### config.mk
export PLATFORM = asap7
export DESIGN_NAME = im_loader_flat
export DESIGN_NICKNAME = d
export VERILOG_FILES = /design/src/rtl/im_loader_if.sv /design/src/rtl/im_loader.sv /design/src/flat_wrapper.sv
export SDC_FILE = /design/constraint.sdc
export NUM_CORES = 1
export LEC_CHECK = 0
export ABC_AREA = 1
export BUFFER_PORTS_ARGS = -buffer_cell BUFx3_ASAP7_75t_R
export CORE_MARGIN = 2.5
export CORE_UTILIZATION = 58
export CORNER = WC
export CTS_BUF_LIST = BUFx16f_ASAP7_75t_R
export CTS_CLUSTER_SIZE = 25
export DETAILED_ROUTE_END_ITERATION = 7
export PLACE_DENSITY = 0.82
export SYNTH_ARGS = -nofsm -noshare
export SYNTH_HDL_FRONTEND = slang
export SYNTH_SLANG_ARGS = --single-unit
### constraint.sdc
# times in ps, capacitances in fF
create_clock -name clk -period 780 [get_ports clk]
set_input_delay 117 -clock clk [delete_from_list [all_inputs] [get_ports clk]]
set_output_delay 117 -clock clk [all_outputs]
set_load 2 [all_outputs]
### src/rtl/im_loader_if.sv
// Byte-stream input and instruction-memory write port of im_loader.
// master is the loader side, slave the stream source / IM side.
interface im_loader_if;
   logic        byte_valid;
   logic [7:0]  byte_data;
   logic        byte_ready;
   logic        im_we;
   logic [31:0] im_addr;
   logic [31:0] im_wdata;

   modport master (
      input  byte_valid, byte_data,
      output byte_ready, im_we, im_addr, im_wdata
   );

   modport slave (
      output byte_valid, byte_data,
      input  byte_ready, im_we, im_addr, im_wdata
   );
endinterface

### src/rtl/im_loader.sv
// Assembles a big-endian byte stream (4-byte word count N, then N words) into IM writes
// and holds the CPU until the image is complete. Optional trailing checksum: IM_LOADER_CHECKSUM_EN.
module im_loader #(
   parameter logic [31:0] BASE_ADDR = 32'h0000_3000,
   parameter int          DEPTH     = 4096,
   parameter int          CNT_W     = 13
) (
   input  logic             clk,
   input  logic             reset,
   input  logic             start,
   im_loader_if.master      bus,
   output logic             cpu_hold,
   output logic             done,
   output logic             err,
   output logic [CNT_W-1:0] word_cnt
);

   typedef enum logic [2:0] {
      S_IDLE,
      S_HDR,
      S_DATA,
`ifdef IM_LOADER_CHECKSUM_EN
      S_CHK,
`endif
      S_DONE,
      S_ERR
   } state_t;

   state_t             state_reg, state_next;
   logic [1:0]         lane_reg;
   logic [23:0]        shift_reg;
   logic [CNT_W-1:0]   n_reg;
   logic [CNT_W-1:0]   word_cnt_reg;
   logic               im_we_reg;
   logic [31:0]        im_addr_reg;
   logic [31:0]        im_wdata_reg;
`ifdef IM_LOADER_CHECKSUM_EN
   logic [31:0]        sum_reg;
`endif

   logic               ready;
   logic               accept;
   logic               last_lane;
   logic               start_load;
   logic [31:0]        assembled;
   state_t             end_state;

   // Stop accepting once all N words are in; the DATA->DONE step waits for the final write cycle.
   assign ready = (state_reg == S_HDR)
`ifdef IM_LOADER_CHECKSUM_EN
                || (state_reg == S_CHK)
`endif
                || ((state_reg == S_DATA) && (word_cnt_reg != n_reg));

   assign accept     = bus.byte_valid && ready;
   assign last_lane  = (lane_reg == 2'd3);
   assign assembled  = {shift_reg, bus.byte_data};
   assign start_load = start && ((state_reg == S_IDLE) || (state_reg == S_DONE) || (state_reg == S_ERR));

`ifdef IM_LOADER_CHECKSUM_EN
   assign end_state = S_CHK;
`else
   assign end_state = S_DONE;
`endif

   always_ff @(posedge clk or posedge reset) begin
      if (reset) begin
         state_reg <= S_IDLE;
      end else begin
         state_reg <= state_next;
      end
   end

   always_comb begin
      state_next = state_reg;
      case (state_reg)
         S_IDLE, S_DONE, S_ERR: begin
            if (start) state_next = S_HDR;
         end
         S_HDR: begin
            if (accept && last_lane) begin
               if (assembled == 32'd0)
                  state_next = end_state;
               else if (assembled > 32'(DEPTH))
                  state_next = S_ERR;
               else
                  state_next = S_DATA;
            end
         end
         S_DATA: begin
            if (im_we_reg && (word_cnt_reg == n_reg)) state_next = end_state;
         end
`ifdef IM_LOADER_CHECKSUM_EN
         S_CHK: begin
            if (accept && last_lane)
               state_next = (assembled == sum_reg) ? S_DONE : S_ERR;
         end
`endif
         default: state_next = S_IDLE;
      endcase
   end

   always_ff @(posedge clk or posedge reset) begin
      if (reset) begin
         lane_reg     <= 2'd0;
         shift_reg    <= 24'd0;
         n_reg        <= '0;
         word_cnt_reg <= '0;
         im_we_reg    <= 1'b0;
         im_addr_reg  <= BASE_ADDR;
         im_wdata_reg <= 32'd0;
`ifdef IM_LOADER_CHECKSUM_EN
         sum_reg      <= 32'd0;
`endif
      end else begin
         im_we_reg <= 1'b0;
         if (start_load) begin
            lane_reg     <= 2'd0;
            word_cnt_reg <= '0;
`ifdef IM_LOADER_CHECKSUM_EN
            sum_reg      <= 32'd0;
`endif
         end else if (accept) begin
            lane_reg  <= lane_reg + 2'd1;
            shift_reg <= assembled[23:0];
            if (last_lane && (state_reg == S_HDR)) begin
               n_reg <= assembled[CNT_W-1:0];
            end
            // Address uses the pre-increment count so word k lands at BASE_ADDR + 4*k.
            if (last_lane && (state_reg == S_DATA)) begin
               im_we_reg    <= 1'b1;
               im_wdata_reg <= assembled;
               im_addr_reg  <= BASE_ADDR + {{(30-CNT_W){1'b0}}, word_cnt_reg, 2'b00};
               word_cnt_reg <= word_cnt_reg + 1'b1;
`ifdef IM_LOADER_CHECKSUM_EN
               sum_reg      <= sum_reg + assembled;
`endif
            end
         end
      end
   end

   assign bus.byte_ready = ready;
   assign bus.im_we      = im_we_reg;
   assign bus.im_addr    = im_addr_reg;
   assign bus.im_wdata   = im_wdata_reg;
   assign word_cnt       = word_cnt_reg;
   assign done           = (state_reg == S_DONE);
   assign err            = (state_reg == S_ERR);
   assign cpu_hold       = (state_reg != S_DONE);

endmodule

### src/flat_wrapper.sv
// flat-port wrapper written by rule: the top's interface ports become plain ports
module im_loader_flat 
#(
   parameter logic [31:0] BASE_ADDR = 32'h0000_3000,
   parameter int          DEPTH     = 4096,
   parameter int          CNT_W     = 13
)
  (clk, reset, start, cpu_hold, done, err, word_cnt, bus_byte_valid, bus_byte_data, bus_byte_ready, bus_im_we, bus_im_addr, bus_im_wdata);
  im_loader_if bus_i ();
  input  logic clk;
  input  logic reset;
  input  logic start;
  output logic cpu_hold;
  output logic done;
  output logic err;
  output logic [CNT_W-1:0] word_cnt;
  input wire logic [$bits(bus_i.byte_valid)-1:0] bus_byte_valid;
  input wire logic [$bits(bus_i.byte_data)-1:0] bus_byte_data;
  output wire logic [$bits(bus_i.byte_ready)-1:0] bus_byte_ready;
  output wire logic [$bits(bus_i.im_we)-1:0] bus_im_we;
  output wire logic [$bits(bus_i.im_addr)-1:0] bus_im_addr;
  output wire logic [$bits(bus_i.im_wdata)-1:0] bus_im_wdata;
  assign bus_i.byte_valid = bus_byte_valid;
  assign bus_i.byte_data = bus_byte_data;
  assign bus_byte_ready = bus_i.byte_ready;
  assign bus_im_we = bus_i.im_we;
  assign bus_im_addr = bus_i.im_addr;
  assign bus_im_wdata = bus_i.im_wdata;
  im_loader #(.BASE_ADDR(BASE_ADDR), .DEPTH(DEPTH), .CNT_W(CNT_W)) u_core (.clk(clk), .reset(reset), .start(start), .bus(bus_i), .cpu_hold(cpu_hold), .done(done), .err(err), .word_cnt(word_cnt));
endmodule
Yosys cells after proc, flatten, opt, wreduce, memory -nomap -nowiden
Index checks and enable logic that the tools add are counted.

Add/sub/neg operators: 3. $lt $le $gt $ge: 1. Eq/ne operators: 11. Muxes and demuxes: 14. Bitwise gates (word level): 1. Reductions and logical operators: 20.

Operators with widths (count): two-way mux 13 bit (3); > comparator 32 x 13 -> 1 bit (second input constant) (1); logical NOT 32 bit (1); adder 14 x 15 -> 16 bit (first input constant) (1); two-way mux 3 bit (5); adder 13 x 1 -> 13 bit (second input constant) (1); == test 13 bit (1); inequality test 13 bit (1); case mux 3 bit (3 select lines) (1); AND reduction 3 bit (3); logical AND 1 bit (7); == test 3 x 2 -> 1 bit (second input constant) (2); inequality test 2 bit (second input constant) (3); two-way mux 2 bit (2); AND reduction 2 bit (2); nonzero test 2 bit (2); == test 3 x 1 -> 1 bit (second input constant) (1); == test 3 bit (second input constant) (1); logical NOT 3 bit (1); logical OR 1 bit (3); two-way mux 1 bit (3); inequality test 3 x 2 -> 1 bit (second input constant) (1); OR reduction 3 bit (1); adder 2 x 1 -> 2 bit (second input constant) (1); 2 further kinds (2).

Flip-flop bits (word level): 120. Word-level logic and storage cells: 58.

Depth between registers and ports, before layout
Gate-level depths: netlist of the first run.

Depth in word-level cells: 7. Gate-level depth with buffers: 12. Depth with buffers taken out: 9.

Worst setup path after synthesis of the first run
Ideal clock, no wire load.

Path kind: reg-to-reg. Start point: reg u_core.state_reg[1]. End point: reg u_core.word_cnt_reg[10], in the netlist u_core.word_cnt[10]. Setup time: 38.0 ps. Arrival: 452.4 ps. Data required time: 742.0 ps. Slack: 289.6 ps. Stages on the path, launching flop included: 10. Path buffers: 1. Clock period less this slack: 490.4 ps. Path through: DFFASRHQNx1 -> INVx1 -> AND3x1 -> INVx1 -> AOI21x1 -> OAI21x1 -> NOR3x2 -> BUFx4f -> NAND2x1 -> OAI21x1.

Word-level cells in the longest chain between the ends: 6.

Ends and longest elaborated chain: start: declaration (RTL line im_loader.sv:29) `state_t state_reg, state_next;`; start signal: assignment (RTL line im_loader.sv:70) `state_reg <= state_next;`; == test 3 x 2 -> 1 bit (tied with other cells) (RTL line im_loader.sv:58) `assign start_load = start && ((state_reg == S_IDLE) || (state_reg == S_DONE) || (state_reg == S_ERR));`; logical OR 1 bit or logical AND 1 bit (tied branches) (RTL line im_loader.sv:58, im_loader.sv:53); logical OR 1 bit (on tied branches) (RTL line im_loader.sv:58, im_loader.sv:49); logical AND 1 bit (on tied branches) (RTL line im_loader.sv:58, im_loader.sv:55); nonzero test 2 bit (no line); AND reduction 2 bit (no line); end signal: assignment (RTL line im_loader.sv:134) `word_cnt_reg <= word_cnt_reg + 1'b1;`; end: declaration (RTL line im_loader.sv:33) `logic [CNT_W-1:0] word_cnt_reg;`.

Several ways; a longest one is shown, not always the timed one. A chain may end at the register's enable or synchronous reset.

Final worst setup path of the first run
Same ends and word-level chain as after synthesis.

==> impl_metrics.py, run 1 <==
metrics = {
    "run_status": {
        "status": "finished clean",
    },
    "die": {
        "die_x_um": 17.0,
        "initial_core_util_pct": 60.1,
        "num_io_pins": 94,
        "fp.dieH_um": 17.0,
        "num_rows": 43,
        "die-area_sq_um": 287,
        "coreArea_sq_um": 138,
    },
    "synthesis": {
        "synth_comb_area_leader": "simple AND/OR/NAND/NOR gates",
        "yosysWarnings": 1,
        "syn_area_per_cell_sq_um": 0.148,
        "synth_xor_area_share_pct": 6.44,
        "syn_area_sq_um": 82.9,
        "synth-simple-area-share_pct": 21.3,
        "yosys.area.top_type": "DFFASRHQNx1",
        "synthCells": 560,
        "ys_seq_area_share_pct": 46.7,
        "synth.distinct_cells": 26,
        "synth_top_area_share_pct": 46.7,
        "ys_ff_latch": 102,
        "synth-compound-area-share_pct": 15.1,
        "yosys.area_share.adder_pct": 0,
        "synth_area_leaders": "DFFASRHQNx1 (47%), OAI21x1 (8.7%), NAND2x2 (7.0%)",
    },
    "layout": {
        "final_core_util_pct": 69.8,
        "multi_input_area_sq_um": 35.5,
        "antenna_cells": 0,
        "ff_latch_area_sq_um": 38.7,
        "final_nets": 733,
        "largest_reg_flops": 32,
        "drive_gt1_share_pct": 26.1,
        "stdcell_area_sq_um": 96.3,
        "layout_common_cells": "DFFASRHQNx1 (102), TIEHIx1 (102), INVx1 (88)",
        "nFillCells": 660,
        "fin_cells": 810,
        "syn2layout_area_growth_pct": 16.2,
    },
    "placed_design": {
        "placed_area_sq_um": 93.0,
        "gp_congestion": 0.536,
        "hpwl_mm": 1.22,
        "port_buffers": 75,
        "dp_cells": 796,
        "place_ws_ps": 187,
    },
    "clocking": {
        "cts_made_buffers": 9,
        "ctsHoldBuffers": 0,
        "cts_tree": "done",
        "clock_sinks": 102,
        "clk_path_buf_depth": 2,
        "post_cts.repair.setup_buffers": 0,
        "root_buffer": "BUFx16f",
        "htree_num_levels": 3,
        "worst_skew_pair.late_latency_ps": 68,
        "path_clk_slew_ps": 18,
        "cts_resized": 0,
    },
    "pwr": {
        "power_density_nw_per_um2": 3910,
        "p_total_mw": 0.377,
        "peakVddDrop_mv": 1.53,
        "leakage_nw": 1110,
    },
    "global_routing": {
        "overflow": 0,
        "m2_usage_pct": 14.4,
        "grt_pass1_wl_mm": 2.46,
        "globalRoutem3Util_pct": 13.3,
        "busiest_layer": "M2",
        "grt_pass1_vias": 4704,
        "grtUsageTotal_pct": 6.70,
        "grt_use_m4_pct": 2.87,
        "grt_max_degree": 62,
    },
    "flow_run": {
        "maxCapViolations": 0,
    },
    "critical_path": {
        "cp-end-kind": "flip-flop",
        "required_ps": 834,
        "cp-start-kind": "flip-flop",
        "arrival_ps": 652,
        "startpoint": "u_core.state_reg[1]$_DFFE_PP0P_",
        "worstSetupPathType": "reg -> reg",
        "regToRegStartpoint": "u_core.state_reg[1]$_DFFE_PP0P_",
        "crit_fanout": 16,
    },
    "drt": {
        "num_vias": 5097,
        "wirelength_mm": 1.57,
        "viasPerCell": 6.29,
        "drt_pass1_iterations": 2,
        "drt-initial-drc-count": 153,
        "drc": 0,
        "ant_nets": 0,
        "wl_per_cell_um": 1.93,
    },
    "timing": {
        "fin_ws_ps": 181,
        "tns_ps": 0,
        "max_freq_mhz": 1670,
        "finalClockSkew_ps": 6.12,
        "rsz0062_at_grt": "false",
        "fin_crit_sh_pct": 76.8,
        "period_needed_ps": 599,
        "finalMaxSlewViolations": 0,
        "holdWs_ps": 83.0,
        "hold_viol_final": 0,
        "max_slew_margin_pct": 18.8,
        "setup_viol": 0,
        "tightest_slew_ps": 260,
    },
    "min_path": {
        "hp-start": "bus_byte_data[2]",
        "hp-class": "in -> reg",
    },
}
[final timing paths]
kind / depth (start not counted) / to / slack, ps
worst max-delay path: 8 / u_core.word_cnt[10]$_DFFE_PP0P_ / 181
worst min-delay path: 2 / u_core.shift_reg[2]$_DFFE_PP0P_ / 83
worst max register to register: 8 / u_core.word_cnt[10]$_DFFE_PP0P_ / 181
worst min register to register: 1 / u_core.bus.im_addr[15]$_DFFE_PP0P_ / 85
max in group asynchronous: 3 / u_core.shift_reg[12]$_DFFE_PP0P_ / 486
min in group asynchronous: 2 / u_core.bus.im_wdata[29]$_DFFE_PP0P_ / 103
[synth_stat cells (all sizes together)]
cell / n
AND2: 18
AND3: 10
AND4: 9
AO21: 38
AO31: 1
AOI21: 13
BUF: 50
DFFASRHQN: 102
INV: 89
NAND2: 73
NAND3: 2
NOR2: 53
NOR3: 3
OA21: 2
OAI21: 62
TIEHI: 1
TIELO: 1
XNOR2: 10
XOR2: 23
[where the power goes]
part           internal, mW  switching [mW]  leakage [nW]
registers             0.124          0.0333           213
logic                0.0559          0.0523           828
clock network        0.0638          0.0456          69.0
total                 0.244           0.131          1110
[routing by layer]
layer  wire (um)  share of wire (%)
M2           536                 34
M3           777                 50
M4           188                 12
M5            62                4.0
M6             0                  0
M7             0                  0
[critical path, cell delays in order (launching register included)]
cell and delay (ps):
DFFASRHQNx1 110, INVx1 36, AND3x1 48, INVx1 52, AOI21x1 36, OAI21x1 106
NOR3x2 120, NAND2x1 51, OAI21x1 23
[cell type report]
type,count,area share (%)
flip-flops and latches,102,40.2
multi-input cells,317,36.9
repair buffers,82,7.44
tie cells,120,5.45
inverters,89,4.09
clock buffers,9,3.00
well taps,86,2.60
clock inverters,5,0.379
[cell families (layout without fill, tap and decap cells)]
kind of cell / after synthesis / in the layout
AO/OA/AOI/OAI: 116 / 116
XOR/XNOR: 33 / 33
buffers and inverters: 139 / 185
flip-flops: 102 / 102
other: 2 / 120
AND/OR/NAND/NOR: 168 / 168
Power figures use the tool's default switching activity.
==> run 2: changes to the inputs <==
- CORE_UTILIZATION: 58 -> 53
- PLACE_DENSITY: 0.82 -> 0.79
- clock period: 780 -> 509 ps (I/O delays scaled with it)
==> run 2 against run 1 <==
  * Core utilization is 3.9 points lower
  * Largest power group unchanged
  * Clock-buffer cell count stayed put
  * Hold slack worse by 41 ps
  * Via count is 1.6% higher
  * Routed wire length is 0.45% higher
  * Global-route usage is 0.34 points lower
  * Fmax is 22% higher
  * Non-clock buffer count is 30 higher
  * Worst setup slack worse by 160 ps
  * Critical path type unchanged
  * Flip-flop and latch count stayed put
  * Sequential share of layout area is 1.3 points lower
  * Power is 54% higher
==> impl_metrics.py, run 2 (synthesized netlist as in run 1, its figures left out) <==
metrics = {
    "critical_path": {
        "worstPathCellList": "XOR2x2 -> INVx1 -> NAND2x1 -> NOR2x1 -> AOI21x1 -> OAI21x1 -> BUFx2 -> OA21x2 -> OA21x2",
        "arrival_ps": 526,
        "cpMostUsedCell": "OA21x2",
        "cp-start-kind": "flip-flop",
        "regToRegStartpoint": "u_core.word_cnt[0]$_DFFE_PP0P_",
        "worstSetupPathType": "reg -> reg",
        "crit_fanout": 12,
        "rrSetupSlack_ps": 17,
        "cp_slowest_stage_delay_ps": 118,
        "slowest_stage": "DFFASRHQNx1",
        "cp-end-kind": "flip-flop",
        "crit-reg2reg-capture": "u_core.lane_reg[0]$_DFFE_PP0P_",
        "r2r_cells": 9,
        "required_ps": 543,
        "path_delay_family": "compound AO/OA/AOI/OAI gates",
        "path_buf_inv": 2,
    },
    "pwr": {
        "peakVddDrop_mv": 2.60,
        "p_total_mw": 0.581,
        "leakage_nw": 1190,
        "power_density_nw_per_um2": 5850,
    },
    "drt": {
        "num_vias": 5181,
        "wirelength_mm": 1.57,
        "drt_pass1_iterations": 4,
        "drt-initial-drc-count": 87,
        "wl_per_cell_um": 1.86,
        "drc": 0,
        "ant_nets": 0,
        "viasPerCell": 6.13,
    },
    "min_path": {
        "hold_end": "u_core.shift_reg[0]$_DFFE_PP0P_",
        "worstHoldPathCells": 2,
        "hp-class": "in -> reg",
        "hp-start": "bus_byte_data[0]",
    },
    "layout": {
        "syn2layout_area_growth_pct": 20.0,
        "stdcell_area_sq_um": 99.5,
        "nFillCells": 759,
        "drive_gt1_share_pct": 29.3,
        "final_nets": 763,
        "fin_cells": 845,
        "largest_reg_flops": 32,
        "layout_common_cells": "DFFASRHQNx1 (102), TIEHIx1 (102), INVx1 (88)",
        "antenna_cells": 0,
    },
    "timing": {
        "tightest_slew_ps": 194,
        "rsz0062_at_grt": "false",
        "fin_crit_sh_pct": 96.7,
        "period_needed_ps": 492,
        "hold_viol_final": 0,
        "holdWs_ps": 42.2,
        "max_slew_margin_pct": 39.3,
        "setup_viol": 0,
        "finalMaxSlewViolations": 0,
        "finalClockSkew_ps": 5.13,
        "tns_ps": 0,
        "max_freq_mhz": 2030,
    },
    "clocking": {
        "path_clk_slew_ps": 17,
        "htree_num_levels": 3,
        "cts_made_buffers": 9,
        "ctsHoldBuffers": 0,
        "worst_skew_pair.late_latency_ps": 67,
        "root_buffer": "BUFx16f",
        "cts_tree": "done",
        "clock_sinks": 102,
        "clk_path_buf_depth": 2,
    },
    "flow_run": {
        "maxCapViolations": 0,
    },
    "die": {
        "die-area_sq_um": 306,
        "coreArea_sq_um": 151,
        "fp.dieH_um": 17.5,
        "die_x_um": 17.5,
        "num_rows": 45,
        "initial_core_util_pct": 54.9,
        "num_io_pins": 94,
    },
    "placed_design": {
        "hpwl_mm": 1.27,
        "gp_congestion": 0.552,
        "dp_cells": 826,
        "port_buffers": 75,
        "placed_area_sq_um": 95.6,
    },
    "global_routing": {
        "grt_pass1_wl_mm": 2.51,
        "grtUsageTotal_pct": 6.36,
        "overflow": 0,
        "grt_pass1_vias": 4851,
        "grt_max_degree": 54,
    },
    "run_status": {
        "status": "finished clean",
    },
}
==> run 2: cell count changes in the layout (fill, tap and decap cells not counted), moves of 2 or more <==
| cell | before | now |
|---|---|---|
| BUFx3 | 76 | 78 |
| BUFx6f | 1 | 7 |
| BUFx2 | 5 | 25 |
| INVx3 | 2 | 0 |
==> run 2: worst max-delay path by stage <==
stage,from,endpoint,cells after the start
2_1_floorplan,u_core.state_reg[1]$_DFFE_PP0P_,u_core.word_cnt[10]$_DFFE_PP0P_,9
3_3_place_gp,u_core.word_cnt[1]$_DFFE_PP0P_,u_core.bus.im_wdata[30]$_DFFE_PP0P_,11
3_5_place_dp,u_core.word_cnt[1]$_DFFE_PP0P_,u_core.bus.im_wdata[30]$_DFFE_PP0P_,11
4_1_cts,u_core.word_cnt[1]$_DFFE_PP0P_,u_core.bus.im_wdata[30]$_DFFE_PP0P_,11
5_1_grt,u_core.word_cnt[0]$_DFFE_PP0P_,u_core.bus.im_wdata[16]$_DFFE_PP0P_,10
6_report,u_core.word_cnt[0]$_DFFE_PP0P_,u_core.lane_reg[0]$_DFFE_PP0P_,9
==> run 2: power breakdown <==
part	total [mW]	switching, mW	internal (mW)	leakage (nW)
combinational	0.170	0.0811	0.0876	903
sequential	0.241	0.0501	0.191	213
clock	0.171	0.0718	0.0990	71.1
total	0.581	0.203	0.377	1190
==> run 2: cell type report <==
type                    instances  area, sq um  share of cell area, %
clock buffers                   9         2.89                   2.90
clock inverters                 6        0.481                  0.484
well taps                      90         2.62                   2.64
tie cells                     120         5.25                   5.28
multi-input cells             317         35.6                   35.8
repair buffers                112         10.0                   10.1
inverters                      89         3.94                   3.96
flip-flops and latches        102         38.7                   38.9
==> run 2: through the flow <==
stage | utilization, % | setup slack [ps]
after global placement | 63.4 | 19.9
final | 65.9 | 17.0
after floorplan | - | 18.6
after detailed placement | 63.4 | 9.50
after CTS | 65.6 | 7.61
after global routing | 65.9 | 3.04
==> run 2: timing repair <==
item,4_1_cts,5_1_grt
resized for setup,0,2
setup buffers,0,4
setup endpoints to repair,0,15
==> run 2: worst reg2reg max path, delay by kind of cell, from the launching register on <==
family,cells,stage delay (ps)
xor+xnor,1,60
flops,1,118
buf+inv,2,95
simple gates,2,41
compound gates,4,145
==> run 2: layer usage <==
layer | vias up | routed length, um | GRT usage (%)
M1 | 1949 | - | -
M2 | 2869 | 547 | 13.5
M3 | 299 | 767 | 12.8
M4 | 64 | 198 | 2.92
M5 | 0 | 58 | 1.89
M6 | 0 | 0 | 0
M7 | - | 0 | 0
==> run 3: changes to the inputs <==
- CTS_CLUSTER_SIZE: 25 -> 30
- MAX_ROUTING_LAYER: not set -> M5
==> run 3 against run 2 <==
  * Clock-buffer cell count is the same
  * Largest power group unchanged
  * Power grew 0.73%
  * Via count shrank 1.4%
  * First-iteration DRC count grew 45%
  * Design area grew 0.43%
  * Routed wire length grew 0.45%
==> impl_metrics.py, run 3 (synthesized netlist as in run 1, its figures left out) <==
metrics = {
    "critical_path": {
        "crit_fanout": 16,
        "slowest_stage": "DFFASRHQNx1",
        "arrival_ps": 532,
        "required_ps": 542,
        "worstSetupPathType": "reg -> reg",
        "path_buf_inv": 2,
        "cp-end-kind": "flip-flop",
        "rrSetupSlack_ps": 10,
        "cp-start-kind": "flip-flop",
        "worstPathCellList": "XOR2x2 -> NOR3x1 -> NAND2x1 -> OAI21x1 -> AOI21x1 -> NAND3x1 -> BUFx6f -> BUFx6f -> NAND2x1 -> OAI21x1",
        "cp_slowest_stage_delay_ps": 120,
        "path_delay_family": "flip-flops",
    },
    "layout": {
        "layout_common_cells": "DFFASRHQNx1 (102), TIEHIx1 (102), INVx1 (89)",
        "largest_reg_flops": 32,
        "antenna_cells": 0,
        "syn2layout_area_growth_pct": 20.5,
        "final_nets": 764,
        "drive_gt1_share_pct": 29.3,
        "nFillCells": 742,
        "stdcell_area_sq_um": 99.9,
    },
    "die": {
        "die-area_sq_um": 306,
        "num_io_pins": 94,
        "fp.dieH_um": 17.5,
        "num_rows": 45,
        "die_x_um": 17.5,
        "initial_core_util_pct": 54.9,
        "coreArea_sq_um": 151,
    },
    "timing": {
        "max_slew_margin_pct": 39.4,
        "setup_viol": 0,
        "rsz0062_at_grt": "true",
        "max_freq_mhz": 2000,
        "finalMaxSlewViolations": 0,
        "fin_ws_ps": 10.0,
        "holdWs_ps": 42.7,
        "fin_crit_sh_pct": 98.0,
        "period_needed_ps": 499,
        "tightest_slew_ps": 194,
        "hold_viol_final": 0,
        "finalClockSkew_ps": 5.38,
    },
    "drt": {
        "drt_pass1_iterations": 4,
        "wirelength_mm": 1.58,
        "viasPerCell": 6.03,
        "ant_nets": 0,
        "num_vias": 5110,
        "drt-initial-drc-count": 126,
        "drc": 0,
        "wl_per_cell_um": 1.86,
    },
    "pwr": {
        "p_total_mw": 0.586,
        "power_density_nw_per_um2": 5860,
        "leakage_nw": 1190,
        "peakVddDrop_mv": 2.72,
    },
    "global_routing": {
        "grtUsageTotal_pct": 8.34,
        "grt_max_degree": 54,
        "grt_pass1_vias": 4907,
        "grt_pass1_wl_mm": 2.52,
        "overflow": 0,
    },
    "placed_design": {
        "port_buffers": 75,
        "placed_area_sq_um": 95.6,
        "place_ws_ps": 10.7,
        "gp_congestion": 0.619,
        "hpwl_mm": 1.27,
    },
    "clocking": {
        "root_buffer": "BUFx16f",
        "ctsHoldBuffers": 0,
        "clock_sinks": 102,
        "htree_num_levels": 3,
        "worst_skew_pair.late_latency_ps": 68,
        "cts_tree": "done",
        "cts_made_buffers": 9,
        "path_clk_slew_ps": 19,
        "clk_path_buf_depth": 2,
    },
    "min_path": {
        "hp-class": "in -> reg",
    },
    "flow_run": {
        "maxCapViolations": 0,
    },
    "run_status": {
        "status": "finished clean",
    },
}
==> run 3: changes by cell type in the layout (fill, tap and decap cells not counted) <==
cell,before,now
INVx1,88,89
INVx5,1,0
INVx4,2,1
INVx3,0,2
BUFx3,78,80
CKINVDCx5p33,0,1
BUFx2,25,24
INVx2,3,1
INVx6,1,2
==> run 3: metrics by stage <==
step	TNS [ps]	util, %	instances
4_1_cts	0	65.8	842
3_3_place_gp	0	63.4	826
5_1_grt	-21.7	66.2	847
6_report	0	66.2	847
2_1_floorplan	0	-	678
3_5_place_dp	0	63.4	826
==> run 3: timing repair <==
item / CTS / global route
resized for setup: 0 / 3
setup buffers: 0 / 5
hold endpoints to repair: 0 / 0
setup endpoints to repair: 0 / 33
==> run 3: area by class of cell <==
class,count,area (sq um),area share (%)
Clock buffer,9,2.89,2.89
Multi-Input combinational cell,317,35.6,35.6
Tap cell,90,2.62,2.63
Tie cell,120,5.25,5.26
Inverter,89,3.94,3.94
Clock inverter,7,0.802,0.803
Timing Repair Buffer,113,10.1,10.2
Sequential cell,102,38.7,38.7
==> run 3: per-layer routing <==
| layer | wire (um) | up-vias | track usage (%) | part of all wire (%) |
|---|---|---|---|---|
| M1 | - | 1951 | - | - |
| M2 | 558 | 2822 | 13.4 | 35 |
| M3 | 780 | 275 | 13.0 | 49 |
| M4 | 185 | 62 | 2.97 | 12 |
| M5 | 55 | 0 | 1.79 | 3.5 |
| M6 | 0 | 0 | - | 0 |
| M7 | 0 | - | - | 0 |
==> run 3: worst paths after layout <==
kind | startpoint | end | depth (start not counted)
setup / recovery | u_core.word_cnt[2]$_DFFE_PP0P_ | u_core.bus.im_wdata[0]$_DFFE_PP0P_ | 10
hold / removal | bus_byte_data[3] | u_core.shift_reg[3]$_DFFE_PP0P_ | 2
min in group asynchronous | reset | u_core.bus.im_wdata[31]$_DFFE_PP0P_ | 2
setup reg to reg | u_core.word_cnt[2]$_DFFE_PP0P_ | u_core.bus.im_wdata[0]$_DFFE_PP0P_ | 10
max in group asynchronous | reset | u_core.n_reg[5]$_DFFE_PP0P_ | 3
hold reg to reg | u_core.bus.im_addr[15]$_DFFE_PP0P_ | u_core.bus.im_addr[15]$_DFFE_PP0P_ | 1
==> run 3: where the power goes <==
| part | total (mW) | internal [mW] | switching, mW | leakage, nW |
|---|---|---|---|---|
| Combinational | 0.170 | 0.0878 | 0.0809 | 906 |
| Clock | 0.175 | 0.100 | 0.0745 | 73.0 |
| Sequential | 0.241 | 0.191 | 0.0503 | 213 |
| Total | 0.586 | 0.379 | 0.206 | 1190 |
